## config.mk

```make
export PLATFORM = asap7
export DESIGN_NAME = conv1x1_weight_loader_flat
export DESIGN_NICKNAME = d
export VERILOG_FILES = /design/src/rtl/conv1x1_weight_loader_if.sv /design/src/rtl/conv1x1_weight_loader.sv /design/src/flat_wrapper.sv
export SDC_FILE = /design/constraint.sdc
export NUM_CORES = 1
export LEC_CHECK = 0
export BUFFER_PORTS_ARGS = -buffer_cell BUFx2_ASAP7_75t_R
export CAP_MARGIN = 20
export CORE_AREA = 2 2 11.8 12
export CORNER = TC
export DETAILED_ROUTE_END_ITERATION = 8
export DIE_AREA = 0 0 13.8 14
export PLACE_DENSITY_LB_ADDON = 0.12
export SETUP_SLACK_MARGIN = 2.0
export SLEW_MARGIN = 20
export SYNTH_ARGS = -nofsm -noshare
export SYNTH_HDL_FRONTEND = slang
export SYNTH_SLANG_ARGS = --single-unit
```

## constraint.sdc

```tcl
# times in ps, capacitances in fF
create_clock -name clk -period 260 [get_ports clk]
set_input_delay 26 -clock clk [delete_from_list [all_inputs] [get_ports clk]]
set_output_delay 26 -clock clk [all_outputs]
set_load 1 [all_outputs]
```

## src/rtl/conv1x1_weight_loader_if.sv

```systemverilog
// Weight-stream input and conv1x1 coefficient-write port bundled for the loader.
// The loader owns the master side; the weight source / residual block side uses slave.
interface conv1x1_weight_loader_if #(
    parameter int unsigned DATA_W = 16
);
    logic              w_valid;
    logic [DATA_W-1:0] w_data;
    logic              w_ready;
    logic [1:0]        conv1x1_h_write;
    logic [15:0]       conv1x1_h_index_in;
    logic [15:0]       conv1x1_h_index_out;
    logic [DATA_W-1:0] conv1x1_h_value;

    modport master (
        input  w_valid,
        input  w_data,
        output w_ready,
        output conv1x1_h_write,
        output conv1x1_h_index_in,
        output conv1x1_h_index_out,
        output conv1x1_h_value
    );

    modport slave (
        output w_valid,
        output w_data,
        input  w_ready,
        input  conv1x1_h_write,
        input  conv1x1_h_index_in,
        input  conv1x1_h_index_out,
        input  conv1x1_h_value
    );
endinterface

```

## src/rtl/conv1x1_weight_loader.sv

```systemverilog
// Streams conv1x1 coefficients from a valid/ready source into a residual block's
// coefficient-write port, walking (out, in) out-major for the residual and/or skip path.
module conv1x1_weight_loader #(
    parameter int unsigned IN_CHANNELS  = 512,
    parameter int unsigned OUT_CHANNELS = 512,
    parameter int unsigned DATA_W       = 16
) (
    input  logic                          clk,
    input  logic                          reset,
    input  logic                          start,
    input  logic [1:0]                    path_mask,
    input  logic                          abort,
    output logic                          busy,
    output logic                          done,
    output logic                          aborted,
    conv1x1_weight_loader_if.master       bus
);

    localparam int unsigned IN_W  = (IN_CHANNELS > 1) ? $clog2(IN_CHANNELS) : 1;
    localparam int unsigned OUT_W = (OUT_CHANNELS > 1) ? $clog2(OUT_CHANNELS) : 1;
    localparam logic [IN_W-1:0]  IN_LAST  = IN_W'(IN_CHANNELS - 1);
    localparam logic [OUT_W-1:0] OUT_LAST = OUT_W'(OUT_CHANNELS - 1);

    typedef enum logic [1:0] {
        IDLE,
        LOAD_RES,
        LOAD_SKIP,
        DONE
    } state_t;

    state_t           state;
    logic [IN_W-1:0]  idx_in;
    logic [OUT_W-1:0] idx_out;
    // Only the skip bit matters after start: it decides whether LOAD_RES chains into LOAD_SKIP.
    logic             skip_latched;
    logic             accept;
    logic             last_beat;

    // Source may only hand over a beat while a path is loading and no abort is pending.
    always_comb begin
        bus.w_ready = 1'b0;
        if ((state == LOAD_RES || state == LOAD_SKIP) && !abort) begin
            bus.w_ready = 1'b1;
        end
    end

    assign accept    = bus.w_valid && bus.w_ready;
    assign last_beat = (idx_in == IN_LAST) && (idx_out == OUT_LAST);

    // Sequencer, index counters and registered write-port / status outputs.
    always_ff @(posedge clk or posedge reset) begin
        if (reset) begin
            state                   <= IDLE;
            idx_in                  <= '0;
            idx_out                 <= '0;
            skip_latched            <= 1'b0;
            busy                    <= 1'b0;
            done                    <= 1'b0;
            aborted                 <= 1'b0;
            bus.conv1x1_h_write     <= 2'b00;
            bus.conv1x1_h_index_in  <= '0;
            bus.conv1x1_h_index_out <= '0;
            bus.conv1x1_h_value     <= '0;
        end else begin
            // Strobes and pulses default low; indices and value hold.
            bus.conv1x1_h_write <= 2'b00;
            done                <= 1'b0;
            aborted             <= 1'b0;
            case (state)
                IDLE: begin
                    if (start) begin
                        skip_latched <= path_mask[0];
                        idx_in       <= '0;
                        idx_out      <= '0;
                        if (path_mask[1]) begin
                            state <= LOAD_RES;
                            busy  <= 1'b1;
                        end else if (path_mask[0]) begin
                            state <= LOAD_SKIP;
                            busy  <= 1'b1;
                        end else begin
                            state <= DONE;
                            done  <= 1'b1;
                        end
                    end
                end
                LOAD_RES, LOAD_SKIP: begin
                    if (abort) begin
                        state   <= IDLE;
                        busy    <= 1'b0;
                        aborted <= 1'b1;
                        idx_in  <= '0;
                        idx_out <= '0;
                    end else if (accept) begin
                        bus.conv1x1_h_write     <= (state == LOAD_RES) ? 2'b10 : 2'b01;
                        bus.conv1x1_h_index_in  <= 16'(idx_in);
                        bus.conv1x1_h_index_out <= 16'(idx_out);
                        bus.conv1x1_h_value     <= bus.w_data;
                        if (last_beat) begin
                            idx_in  <= '0;
                            idx_out <= '0;
                            if (state == LOAD_RES && skip_latched) begin
                                state <= LOAD_SKIP;
                            end else begin
                                state <= DONE;
                                busy  <= 1'b0;
                                done  <= 1'b1;
                            end
                        end else if (idx_in == IN_LAST) begin
                            idx_in  <= '0;
                            idx_out <= idx_out + OUT_W'(1);
                        end else begin
                            idx_in <= idx_in + IN_W'(1);
                        end
                    end
                end
                DONE: begin
                    state <= IDLE;
                end
                default: begin
                    state <= IDLE;
                end
            endcase
        end
    end

endmodule

```

## src/flat_wrapper.sv

```systemverilog
// flat-port wrapper written by rule: the top's interface ports become plain ports
module conv1x1_weight_loader_flat 
#(
    parameter int unsigned IN_CHANNELS  = 512,
    parameter int unsigned OUT_CHANNELS = 512,
    parameter int unsigned DATA_W       = 16
)
  (clk, reset, start, path_mask, abort, busy, done, aborted, bus_w_valid, bus_w_data, bus_w_ready, bus_conv1x1_h_write, bus_conv1x1_h_index_in, bus_conv1x1_h_index_out, bus_conv1x1_h_value);
  conv1x1_weight_loader_if #(.DATA_W(DATA_W)) bus_i ();
  input  logic clk;
  input  logic reset;
  input  logic start;
  input  logic [1:0] path_mask;
  input  logic abort;
  output logic busy;
  output logic done;
  output logic aborted;
  input wire logic [$bits(bus_i.w_valid)-1:0] bus_w_valid;
  input wire logic [$bits(bus_i.w_data)-1:0] bus_w_data;
  output wire logic [$bits(bus_i.w_ready)-1:0] bus_w_ready;
  output wire logic [$bits(bus_i.conv1x1_h_write)-1:0] bus_conv1x1_h_write;
  output wire logic [$bits(bus_i.conv1x1_h_index_in)-1:0] bus_conv1x1_h_index_in;
  output wire logic [$bits(bus_i.conv1x1_h_index_out)-1:0] bus_conv1x1_h_index_out;
  output wire logic [$bits(bus_i.conv1x1_h_value)-1:0] bus_conv1x1_h_value;
  assign bus_i.w_valid = bus_w_valid;
  assign bus_i.w_data = bus_w_data;
  assign bus_w_ready = bus_i.w_ready;
  assign bus_conv1x1_h_write = bus_i.conv1x1_h_write;
  assign bus_conv1x1_h_index_in = bus_i.conv1x1_h_index_in;
  assign bus_conv1x1_h_index_out = bus_i.conv1x1_h_index_out;
  assign bus_conv1x1_h_value = bus_i.conv1x1_h_value;
  conv1x1_weight_loader #(.IN_CHANNELS(IN_CHANNELS), .OUT_CHANNELS(OUT_CHANNELS), .DATA_W(DATA_W)) u_core (.clk(clk), .reset(reset), .start(start), .path_mask(path_mask), .abort(abort), .busy(busy), .done(done), .aborted(aborted), .bus(bus_i));
endmodule
```

* After elaboration in Yosys (flattened, before gate mapping)
Index checks and enable logic that the tools add are counted.
** Operators by class
- Add/subtract/negate cells :: 2
- Eq/ne operators :: 11
- Multiplexer cells :: 42
- Bitwise logic cells :: 1
- Reduce and logical (&&, ||, !) cells :: 15
** Operators by type and width (count)
- 2-to-1 mux 9 bit :: 9
- case mux 9 bit (2 select lines) :: 2
- 2-to-1 mux 1 bit :: 19
- adder 9 x 1 -> 9 bit, second input constant :: 2
- == test 9 bit, second input constant :: 2
- 2-to-1 mux 2 bit :: 9
- AND reduction 3 bit :: 3
- != test 3 x 2 -> 1 bit, second input constant :: 2
- != test 3 bit, second input constant :: 2
- case mux 2 bit (3 select lines) :: 1
- AND reduction 6 bit :: 1
- == test 2 bit, second input constant :: 2
- logical AND 1 bit :: 4
- != test 4 x 2 -> 1 bit, second input constant :: 1
- case mux 1 bit (2 select lines) :: 2
- AND reduction 4 bit :: 1
- == test 2 x 1 -> 1 bit, second input constant :: 1
- logical NOT 2 bit :: 1
- != test 2 bit, second input constant :: 1
- AND reduction 2 bit :: 1
- nonzero test 2 bit :: 1
- OR reduction 2 bit :: 1
- logical NOT 1 bit :: 1
- logical OR 1 bit :: 1
- NOT 1 bit :: 1
** Storage, ports and cells
- Bits in registers :: 60
- Input port bits :: 23
- Output and inout bits :: 54
- Word-level logic and storage cells :: 82

* Longest topological paths before layout
Gate-level depths: netlist of run 1.
- Depth after elaboration :: 8
- Depth in mapped cells :: 7
- Mapped depth without buffers :: 5

* Least setup slack after synthesis of run 1
Ideal clock, no wire load.
- Path type :: register -> register
- Start point :: register u_core.idx_in[0]
- End point :: register u_core.idx_out[8]
- Setup time :: 28.5 ps
- Arrival :: 254.5 ps
- Data required time :: 231.5 ps
- Path slack :: -23.0 ps
- Stages on the path, launching flop included :: 6
- Path buffers :: 0
- Clock period less this slack :: 283.0 ps
- Path through :: DFFASRHQNx1 > OR4x1 > OR3x2 > AND2x4 > OR5x1 > AOI22x1
** Between the ends
- Longest elaborated chain between the ends :: 6
- Elaborated cells on any way between the ends :: 8
- Those cells by class :: eq/ne (2); mux (4); reduce/logical (2)
** Ends and longest elaborated chain
- from (decl) :: line conv1x1_weight_loader.sv:32 : logic [IN_W-1:0] idx_in;
- from (signal assigned) :: line conv1x1_weight_loader.sv:113 : idx_in <= idx_in + IN_W'(1);
- == test 9 bit (*) :: line conv1x1_weight_loader.sv:48, conv1x1_weight_loader.sv:109
- logical AND 1 bit :: line conv1x1_weight_loader.sv:48 : assign last_beat = (idx_in == IN_LAST) && (idx_out == OUT_LAST);
- 2-to-1 mux 9 bit :: line conv1x1_weight_loader.sv:99 : if (last_beat) begin
- 2-to-1 mux 9 bit :: line conv1x1_weight_loader.sv:94 : end else if (accept) begin
- 2-to-1 mux 9 bit :: line conv1x1_weight_loader.sv:88 : if (abort) begin
- case mux 9 bit (2 select lines) :: line conv1x1_weight_loader.sv:69 : case (state)
- to (signal assigned) :: line conv1x1_weight_loader.sv:111 : idx_out <= idx_out + OUT_W'(1);
- to (decl) :: line conv1x1_weight_loader.sv:33 : logic [OUT_W-1:0] idx_out;
Every way passes the cells marked *; elsewhere a longest branch is shown, timed or not. The select of a mux whose other input is x is not followed.
A chain may end at the register's enable or synchronous reset.

* Final worst setup path of run 1
- Start point :: register u_core.idx_in[0]
- End point :: register u_core.idx_out[7]
Same word-level chain as after synthesis.

==> results by group, run 1 <==
Worst setup path
  • Reg2reg path depth: 6
  • Worst setup EP type: register
  • CP arrival: 323 ps
  • Crit path from: u_core.idx_in[0]
  • CP Data Required Time: 305 ps
  • Critical Path Source Type: register
  • CP top delay family: simple AND/OR/NAND/NOR gates
  • Max incr delay on CP: 68 ps
  • Worst r2r src: u_core.idx_in[0]
  • Critical path cell sequence: OR4x1 -> OR3x2 -> BUFx6f -> OR3x1 -> OAI21x1 -> OA21x2
  • Critical path fanouts, max: 5
  • Worst path slowest cell: DFFASRHQNx1
  • Worst Path Buf+Inv: 1
  • Worst path depth: 6
  • Setup CP Type: reg2reg

Worst hold path
  • HP Class: in2async

Clock tree
  • CTS Sinks: 60
  • CTS max path bufs: 2
  • Clock latency on the worst-skew pair: 62 ps
  • CTS clock-pin slew for the worst setup and hold paths: 33 ps
  • Root buffer cell: BUFx2
  • TritonCTS clock tree: done
  • H-tree depth: 3
  • Number of CTS-inserted buffers: 9

Outcome
  • Status: finished, violations left
  • Violated checks: setup timing

Route
  • Vias: 3705
  • Wire length on M2: 417 um
  • DRT iter0 DRCs: 104
  • Total iterations of the first detailed-routing run: 4
  • Drc violations: 0
  • M4 WL: 91 um
  • Routed wl M3: 533 um
  • Vias per inst: 6.01
  • Wire per inst: 1.76 um
  • Detail Route Antenna Nets: 0
  • Wirelength, routed: 1.09 mm

Timing
  • RSZ-0062 raised after global routing: true
  • Worst slew pin tran: 80.9 ps
  • Hold Fails Final Rpt: 0
  • Final Cycle Share: 107%
  • Setup violations, final: 21
  • Final WS setup: -18.2 ps
  • Fmax: 3.59 GHz
  • Clock skew: 5.90 ps
  • Relative slew slack: 74.7%
  • TNS Setup: -151 ps
  • Pins Over Slew Limit: 0
  • Period minus WS final: 278 ps

Power and ir drop
  • Tot Pwr: 1440 uW
  • P_sw: 516 uW
  • Worst VDD drop: 7.40 mV
  • Net Sw Frac: 35.9%
  • Leak pwr: 0.0497 uW
  • Clock power frac: 15.1%
  • PD cells: 22200 nW/um^2
  • Pint: 921 uW
  • Combinational power share: 54.5%
  • Sequential power share: 30.4%

Floorplan
  • Number of cell rows: 36
  • Die Ht: 14 um
  • Initial core utilization: 48.8%
  • Die area: 193 sq um
  • Die X: 13.8 um
  • CORE AREA: 94.5 sq um
  • Number of I/O pins: 77

Yosys
  • Post-synthesis async set-or-reset flop share: 100%
  • Dominant cell type by area after synthesis: DFFASRHQNx1
  • Mean post-synth cell area: 0.139 sq um
  • Post-Syn Instances: 332
  • Yosys cell types: 37
  • Seq cells post-synth: 60
  • Yosys warning total: 1
  • Syn Std Cell Area: 46.1 sq um
  • Top post-synthesis cells by area: DFFASRHQNx1 49%, OA21x2 6.9%, AO21x1 6.6%
  • Synth Flop Type: DFFASRHQNx1
  • Sequential area share after synthesis: 49.3%
  • Synth top area share: 49.3%

Global route
  • First-pass GRT wire length: 1.75 mm
  • Largest net degree at the start of global routing: 45
  • Vias in the first global route: 3467
  • Global route total overflow: 0
  • GRT Total Usage: 6.86%

Placement
  • Dpl ws: -10.4 ps
  • GP Congestion: 0.567
  • Placed wire-length estimate: 768 um
  • DP Area: 57.2 sq um
  • Port buffer count: 62

Finish
  • Commonest non-fill, non-tap cells in the layout: 109 x BUFx2, 60 x DFFASRHQNx1, 60 x TIEHIx1
  • Commonest non-fill, non-tap cell in the layout: BUFx2
  • Area of the multi-input gates: 19.2 sq um
  • Nets: 562
  • Register area: 22.7 sq um
  • Final core occ: 68.7%
  • Design area: 64.9 sq um
  • ANT cells: 0
  • Share of cells above drive strength 1: 43.4%
  • Fillcell total: 536
  • Layout area overhead: 40.6%

Job
  • Max-cap viol count: 0
-- path summary, 6_finish.rpt --
kind	endpoint	slack (ps)
max	u_core.idx_out[7]	-18
min	u_core.bus.conv1x1_h_value[13]	7
max reg2reg	u_core.idx_out[7]	-18
min reg2reg	u_core.bus.conv1x1_h_index_in[1]	56
max in group asynchronous	u_core.bus.conv1x1_h_write[1]	164
min in group clk	u_core.done	11
-- power groups by stage --
| stage | Combinational [uW] | Sequential [uW] | Clock (uW) |
|---|---|---|---|
| 3_3_place_gp | 683 | 445 | 0 |
| 3_5_place_dp | 690 | 447 | 0 |
| 4_1_cts | 759 | 437 | 220 |
| 2_1_floorplan | 501 | 448 | 0 |
| 6_report | 783 | 436 | 218 |
| 5_1_grt | 825 | 443 | 230 |
-- layer usage --
metal / up-vias / share of wire [%] / global-route usage, %
M7: - / 0 / 0
M6: 0 / 0 / 0
M5: 0 / 4.0 / 2.01
M3: 216 / 49 / 14.0
M4: 48 / 8.4 / 2.31
M2: 2011 / 38 / 15.1
M1: 1430 / - / -
-- area by class of cell --
class / count / share of cell area [%]
sequential: 60 / 35.1
multi-input combinational: 180 / 29.5
timing repair buffer: 156 / 20.4
tie: 74 / 4.99
inverter: 58 / 3.96
tap: 72 / 3.24
clock buffer: 15 / 2.65
clock inverter: 1 / 0.135
-- kinds of logic (layout without fill, tap and decap cells) --
group / Yosys count / count (layout) / synth area share, %
compound gates: 100 / 101 / 22.7
buf+inv: 91 / 230 / 11.2
simple gates: 78 / 78 / 16.2
flops: 60 / 60 / 49.3
other cells: 2 / 74 / 0.190
xor+xnor: 1 / 1 / 0.348
-- flip-flops by register name, summed over array words and instances, names as in the netlist --
signal and flops:
u_core.bus.conv1x1_h_value 16, u_core.bus.conv1x1_h_write 2, u_core.done 1, u_core.idx_in 9, u_core.busy 1, u_core.idx_out 9, u_core.aborted 1, u_core.state 2
u_core.bus.conv1x1_h_index_in 9, u_core.skip_latched 1, u_core.bus.conv1x1_h_index_out 9
-- synthesized netlist by cell type (4+ instances only) --
library cell	instances
AND3x1	21
NOR2x1	10
AND2x2	4
INVx1	58
OR3x1	7
DFFASRHQNx1	60
OA21x2	31
OR4x1	7
BUFx2	26
AND4x1	5
AOI21x1	14
BUFx3	5
OR2x2	4
NAND2x1	8
OAI21x1	8
AO21x1	35
-- worst min-delay path, cell delays in order --
cell   delay (ps)
BUFx2          15
BUFx2          17
BUFx2          18
INVx2          31
-- per-stage QoR --
stage / hold slack (ps) / instances
floorplan: 36.7 / 404
global placement: 45.1 / 545
detailed placement: 45.9 / 545
CTS: 5.76 / 612
global route: 2.56 / 616
finish: 6.71 / 616
-- what timing repair did --
item                                    4_1_cts  5_1_grt
cloned                                        2        0
resized for setup                            25        9
pin swaps                                    22       20
hold endpoints to repair                     36        0
endpoints found under the setup margin       43       24
setup buffers                                12        5
hold buffers                                 38        0
Power figures use the tool's default switching activity.
==> inputs of run 2 (changes only) <==
SETUP_SLACK_MARGIN = not set   (was 2.0)
==> run 2 against run 1 <==
  * The flow still finishes with violations (setup timing)
  * Fmax grew 1.6%
  * Worst hold slack gained 5.3 ps
  * Utilization shrank 0.79 points
  * Via count shrank 0.97%
  * Clock power shrank 9%
  * Sequential cell count is the same
  * Largest cell class unchanged
  * Largest power group unchanged
  * Highest routed layer unchanged
==> results by group, run 2 (synthesis results as in run 1) <==
Outcome
  • Status: finished, violations left
  • Violated checks: setup timing

Power and ir drop
  • Leak pwr: 0.0482 uW
  • PD cells: 21900 nW/um^2
  • Worst VDD drop: 7.41 mV

Floorplan
  • Die X: 13.8 um
  • CORE AREA: 94.5 sq um
  • Die Ht: 14 um
  • Initial core utilization: 48.8%
  • Die area: 193 sq um
  • Number of cell rows: 36
  • Number of I/O pins: 77

Timing
  • Hold WS: 12.0 ps
  • Final Cycle Share: 105%
  • Fmax: 3.65 GHz
  • Period minus WS final: 274 ps
  • Final WS setup: -13.9 ps
  • Pins Over Slew Limit: 0
  • Setup violations, final: 12
  • Clock skew: 6.65 ps
  • Relative slew slack: 65.1%
  • Hold Fails Final Rpt: 0
  • Worst slew pin tran: 112 ps
  • TNS Setup: -81.1 ps
  • RSZ-0062 raised after global routing: true

Finish
  • Final Instance Count excl. Fillers: 616
  • Nets: 562
  • Most flop-heavy register: u_core.bus.conv1x1_h_value
  • Area of the multi-input gates: 18.7 sq um
  • Final core occ: 67.9%
  • Commonest non-fill, non-tap cells in the layout: 109 x BUFx2, 60 x DFFASRHQNx1, 60 x TIEHIx1
  • Largest register FFs: 16
  • Design area: 64.1 sq um
  • Share of cells above drive strength 1: 43.0%
  • Layout area overhead: 39.0%
  • ANT cells: 0
  • Register area: 22.7 sq um
  • Fillcell total: 498
  • Commonest non-fill, non-tap cell in the layout: BUFx2

Clock tree
  • TritonCTS clock tree: done
  • Root buffer cell: BUFx2
  • CTS Sinks: 60
  • Number of CTS-inserted buffers: 9
  • Clock latency on the worst-skew pair: 62 ps
  • CTS max path bufs: 2
  • CTS clock-pin slew for the worst setup and hold paths: 33 ps
  • H-tree depth: 3

Worst setup path
  • Worst path slowest cell: DFFASRHQNx1
  • CP arrival: 320 ps
  • Worst Path Buf+Inv: 0
  • Critical path cell sequence: OR4x1 -> OR3x2 -> NAND2x1 -> AND5x1 -> AO21x2
  • Critical Path Source Type: register
  • Crit path from: u_core.idx_in[0]
  • Critical path fanouts, max: 5
  • CP Data Required Time: 306 ps
  • Worst setup EP type: register
  • Max incr delay on CP: 70 ps
  • Setup CP Type: reg2reg
  • Worst r2r src: u_core.idx_in[0]
  • CP top delay family: simple AND/OR/NAND/NOR gates

Placement
  • DP Area: 57.6 sq um
  • Placed cell count: 551
  • GP Congestion: 0.544
  • Placed wire-length estimate: 755 um
  • Port buffer count: 62

Route
  • DRT iter0 DRCs: 111
  • Wire per inst: 1.67 um
  • Vias per inst: 5.96
  • Total iterations of the first detailed-routing run: 4
  • Wirelength, routed: 1.03 mm
  • Drc violations: 0
  • Detail Route Antenna Nets: 0
  • Vias: 3669

Job
  • Max-cap viol count: 0

Global route
  • First-pass GRT wire length: 1.67 mm
  • Global route total overflow: 0
  • Vias in the first global route: 3345
  • GRT Total Usage: 6.45%
  • Largest net degree at the start of global routing: 38

Worst hold path
  • HP Class: in2reg
  • Worst Hold Launch: path_mask[1]
## run 2: final timing paths
path / cells after the start / slack [ps] / endpoint
setup / recovery: 5 / -14 / u_core.idx_out[3]
hold / removal: 4 / 12 / u_core.done
setup reg to reg: 5 / -14 / u_core.idx_out[3]
hold reg to reg: 1 / 56 / u_core.bus.conv1x1_h_index_out[5]
max in group asynchronous: 5 / 150 / u_core.state[0]
min in group asynchronous: 4 / 14 / u_core.bus.conv1x1_h_index_in[8]
## run 2: stage by stage
stage               power [uW]  worst slack, ps
floorplan                  949            -22.8
global placement          1140            -7.86
detailed placement        1140            -13.2
CTS                       1380            -12.2
global route              1470            -19.7
finish                    1410            -13.9
## run 2: area by class of cell
class / count / share of cell area, %
tie: 74 / 5.05
timing repair buffer: 157 / 20.4
clock inverter: 2 / 0.250
sequential: 60 / 35.5
inverter: 58 / 4.00
multi-input combinational: 179 / 29.2
tap: 72 / 3.27
clock buffer: 14 / 2.32
## run 2: routing by layer
layer / vias to the layer above / wire length, um / GRT usage, %
M1: 1429 / - / -
M2: 1999 / 419 / 15.2
M3: 197 / 481 / 12.1
M4: 44 / 84 / 2.19
M5: 0 / 43 / 2.09
M6: 0 / 0 / 0
M7: - / 0 / 0
## run 2: worst min-delay path: stages
cell    delay [ps]
BUFx2           13
BUFx2           18
INVx1           10
AO32x1          25
## run 2: what timing repair did
item | CTS | global route
setup endpoints to repair | 48 | 50
endpoints found under the hold margin | 43 | 0
hold buffers | 38 | 0
pin swaps | 8 | 13
setup buffers | 5 | 5
gates cloned | 0 | 1
gates resized for setup | 16 | 12
## run 2: power by group
part	switching, uW	internal, uW	leakage, uW
Clock	99.6	99.1	0.00195
Sequential	48.3	389	0.0101
Combinational	357	413	0.0361
Total	504	901	0.0482
==> inputs of run 3 (changes only) <==
BUFFER_PORTS_ARGS = not set   (was -buffer_cell BUFx2_ASAP7_75t_R)
CORE_AREA = 2 2 11.1 11.3   (was 2 2 11.8 12)
DIE_AREA = 0 0 13.1 13.3   (was 0 0 13.8 14)
DONT_BUFFER_PORTS = 1   (was not set)
==> run 3 against run 2 <==
  * The flow still finishes with violations (setup timing)
  * Wire length grew 3.5%
  * Register-to-register slack gained 2 ps
  * Clock-buffer cell count grew 1
  * Worst hold slack lost 7.4 ps
  * Sequential cell count is the same
  * Global-route usage grew 0.97 points
  * Combinational power shrank 14%
  * Non-clock buffer count shrank 41
  * Cell area shrank 5.6%
  * Sequential share of layout area grew 2.1 points
  * Fmax grew 0.80%
  * Largest power group unchanged
==> results by group, run 3 (synthesis results as in run 1) <==
Outcome
  • Status: finished, violations left
  • Violated checks: setup timing

Global route
  • GRT Total Usage: 7.43%
  • Vias in the first global route: 3406
  • Global route total overflow: 0
  • First-pass GRT wire length: 1.69 mm
  • Largest net degree at the start of global routing: 36

Floorplan
  • Initial core utilization: 57.4%
  • Die area: 174 sq um
  • Die Ht: 13.3 um
  • CORE AREA: 80.4 sq um
  • Number of cell rows: 33
  • Die X: 13.1 um
  • Number of I/O pins: 77

Route
  • Wire per inst: 1.87 um
  • Wirelength, routed: 1.07 mm
  • Total iterations of the first detailed-routing run: 3
  • Detail Route Antenna Nets: 0
  • DRT iter0 DRCs: 78
  • Vias: 3671
  • Drc violations: 0
  • Vias per inst: 6.45

Clock tree
  • H-tree depth: 3
  • TritonCTS clock tree: done
  • CTS clock-pin slew for the worst setup and hold paths: 30 ps
  • Clock latency on the worst-skew pair: 63 ps
  • Root buffer cell: BUFx2
  • CTS max path bufs: 2
  • Number of CTS-inserted buffers: 9
  • CTS Sinks: 60

Finish
  • Commonest non-fill, non-tap cell in the layout: BUFx2
  • Largest register FFs: 16
  • ANT cells: 0
  • Layout area overhead: 31.2%
  • Design area: 60.5 sq um
  • Share of cells above drive strength 1: 37.6%
  • Final Instance Count excl. Fillers: 569
  • Most flop-heavy register: u_core.bus.conv1x1_h_value
  • Commonest non-fill, non-tap cells in the layout: 73 x BUFx2, 60 x DFFASRHQNx1, 60 x TIEHIx1
  • Nets: 521

Timing
  • Setup violations, final: 12
  • Final WS setup: -11.7 ps
  • TNS Setup: -62.9 ps
  • RSZ-0062 raised after global routing: true
  • Fmax: 3.68 GHz
  • Hold WS: 4.60 ps
  • Hold Fails Final Rpt: 0
  • Clock skew: 6.38 ps
  • Relative slew slack: 58.7%
  • Worst slew pin tran: 132 ps
  • Pins Over Slew Limit: 0
  • Period minus WS final: 272 ps
  • Final Cycle Share: 105%

Placement
  • Placed cell count: 479
  • GP Congestion: 0.568
  • Port buffer count: 0
  • Placed wire-length estimate: 717 um
  • DP Area: 52.6 sq um
  • Dpl ws: -8.68 ps

Worst setup path
  • Reg2reg path depth: 5
  • CP Data Required Time: 306 ps
  • CP arrival: 317 ps
  • Worst setup EP type: register
  • Critical path fanouts, max: 5
  • Setup CP Type: reg2reg
  • Critical Path Source Type: register
  • Register-to-register setup slack: -12 ps

Power and ir drop
  • Worst VDD drop: 5.89 mV
  • PD cells: 21800 nW/um^2
  • Leak pwr: 0.0446 uW

Job
  • Max-cap viol count: 0

Worst hold path
  • HP Class: in2reg
  • Worst hold path depth: 3
## run 3: report_power, final
group	internal, uW	leakage, uW	total [uW]	switching, uW
logic	326	0.0321	660	334
clock network	125	0.00240	224	98.1
registers	389	0.0101	438	48.6
## run 3: layout make-up
class	instances	area (sq um)
Clock buffer	15	1.82
Clock inverter	1	0.0729
Fill cell	410	19.8
Inverter	58	2.55
Multi-Input combinational cell	179	18.4
Sequential cell	60	22.7
Tap cell	66	1.92
Tie cell	74	3.24
Timing Repair Buffer	116	9.75
## run 3: path summary, 6_finish.rpt
| path | start | end |
|---|---|---|
| min in group asynchronous | reset | u_core.bus.conv1x1_h_index_in[6] |
| hold / removal | start | u_core.skip_latched |
| hold reg to reg | u_core.bus.conv1x1_h_index_in[2] | u_core.bus.conv1x1_h_index_in[2] |
| setup reg to reg | u_core.idx_in[0] | u_core.idx_out[3] |
| max in group asynchronous | reset | u_core.done |
| setup / recovery | u_core.idx_in[0] | u_core.idx_out[3] |
## run 3: through the flow
step	total power (uW)	util [%]
2_1_floorplan	949	-
3_3_place_gp	1040	65.5
3_5_place_dp	1050	65.5
4_1_cts	1300	74.6
5_1_grt	1380	75.3
6_report	1320	75.3
## run 3: what timing repair did
action                                 in CTS  in global routing
setup endpoints to repair                  16                 25
setup buffers                               6                  3
hold buffers                               63                  0
gates resized for setup                     5                  5
pin swaps                                  11                 11
cloned                                      0                  3
endpoints found under the hold margin      67                  0
## run 3: routing by layer
metal  global-route usage [%]  wire [um]  up-vias
M1                          -          -     1347
M2                       16.6        374     2002
M3                       14.5        504      276
M4                       2.95        140       46
M5                       2.37         45        0
M6                          0          0        0
M7                          0          0        -
## run 3: critical path, cell delays in order, from the launching register on
cell and delay (ps):
DFFASRHQNx1 65, OR4x1 50, OR3x2 47, NAND2x1 29, AND5x1 46, AO21x2 18
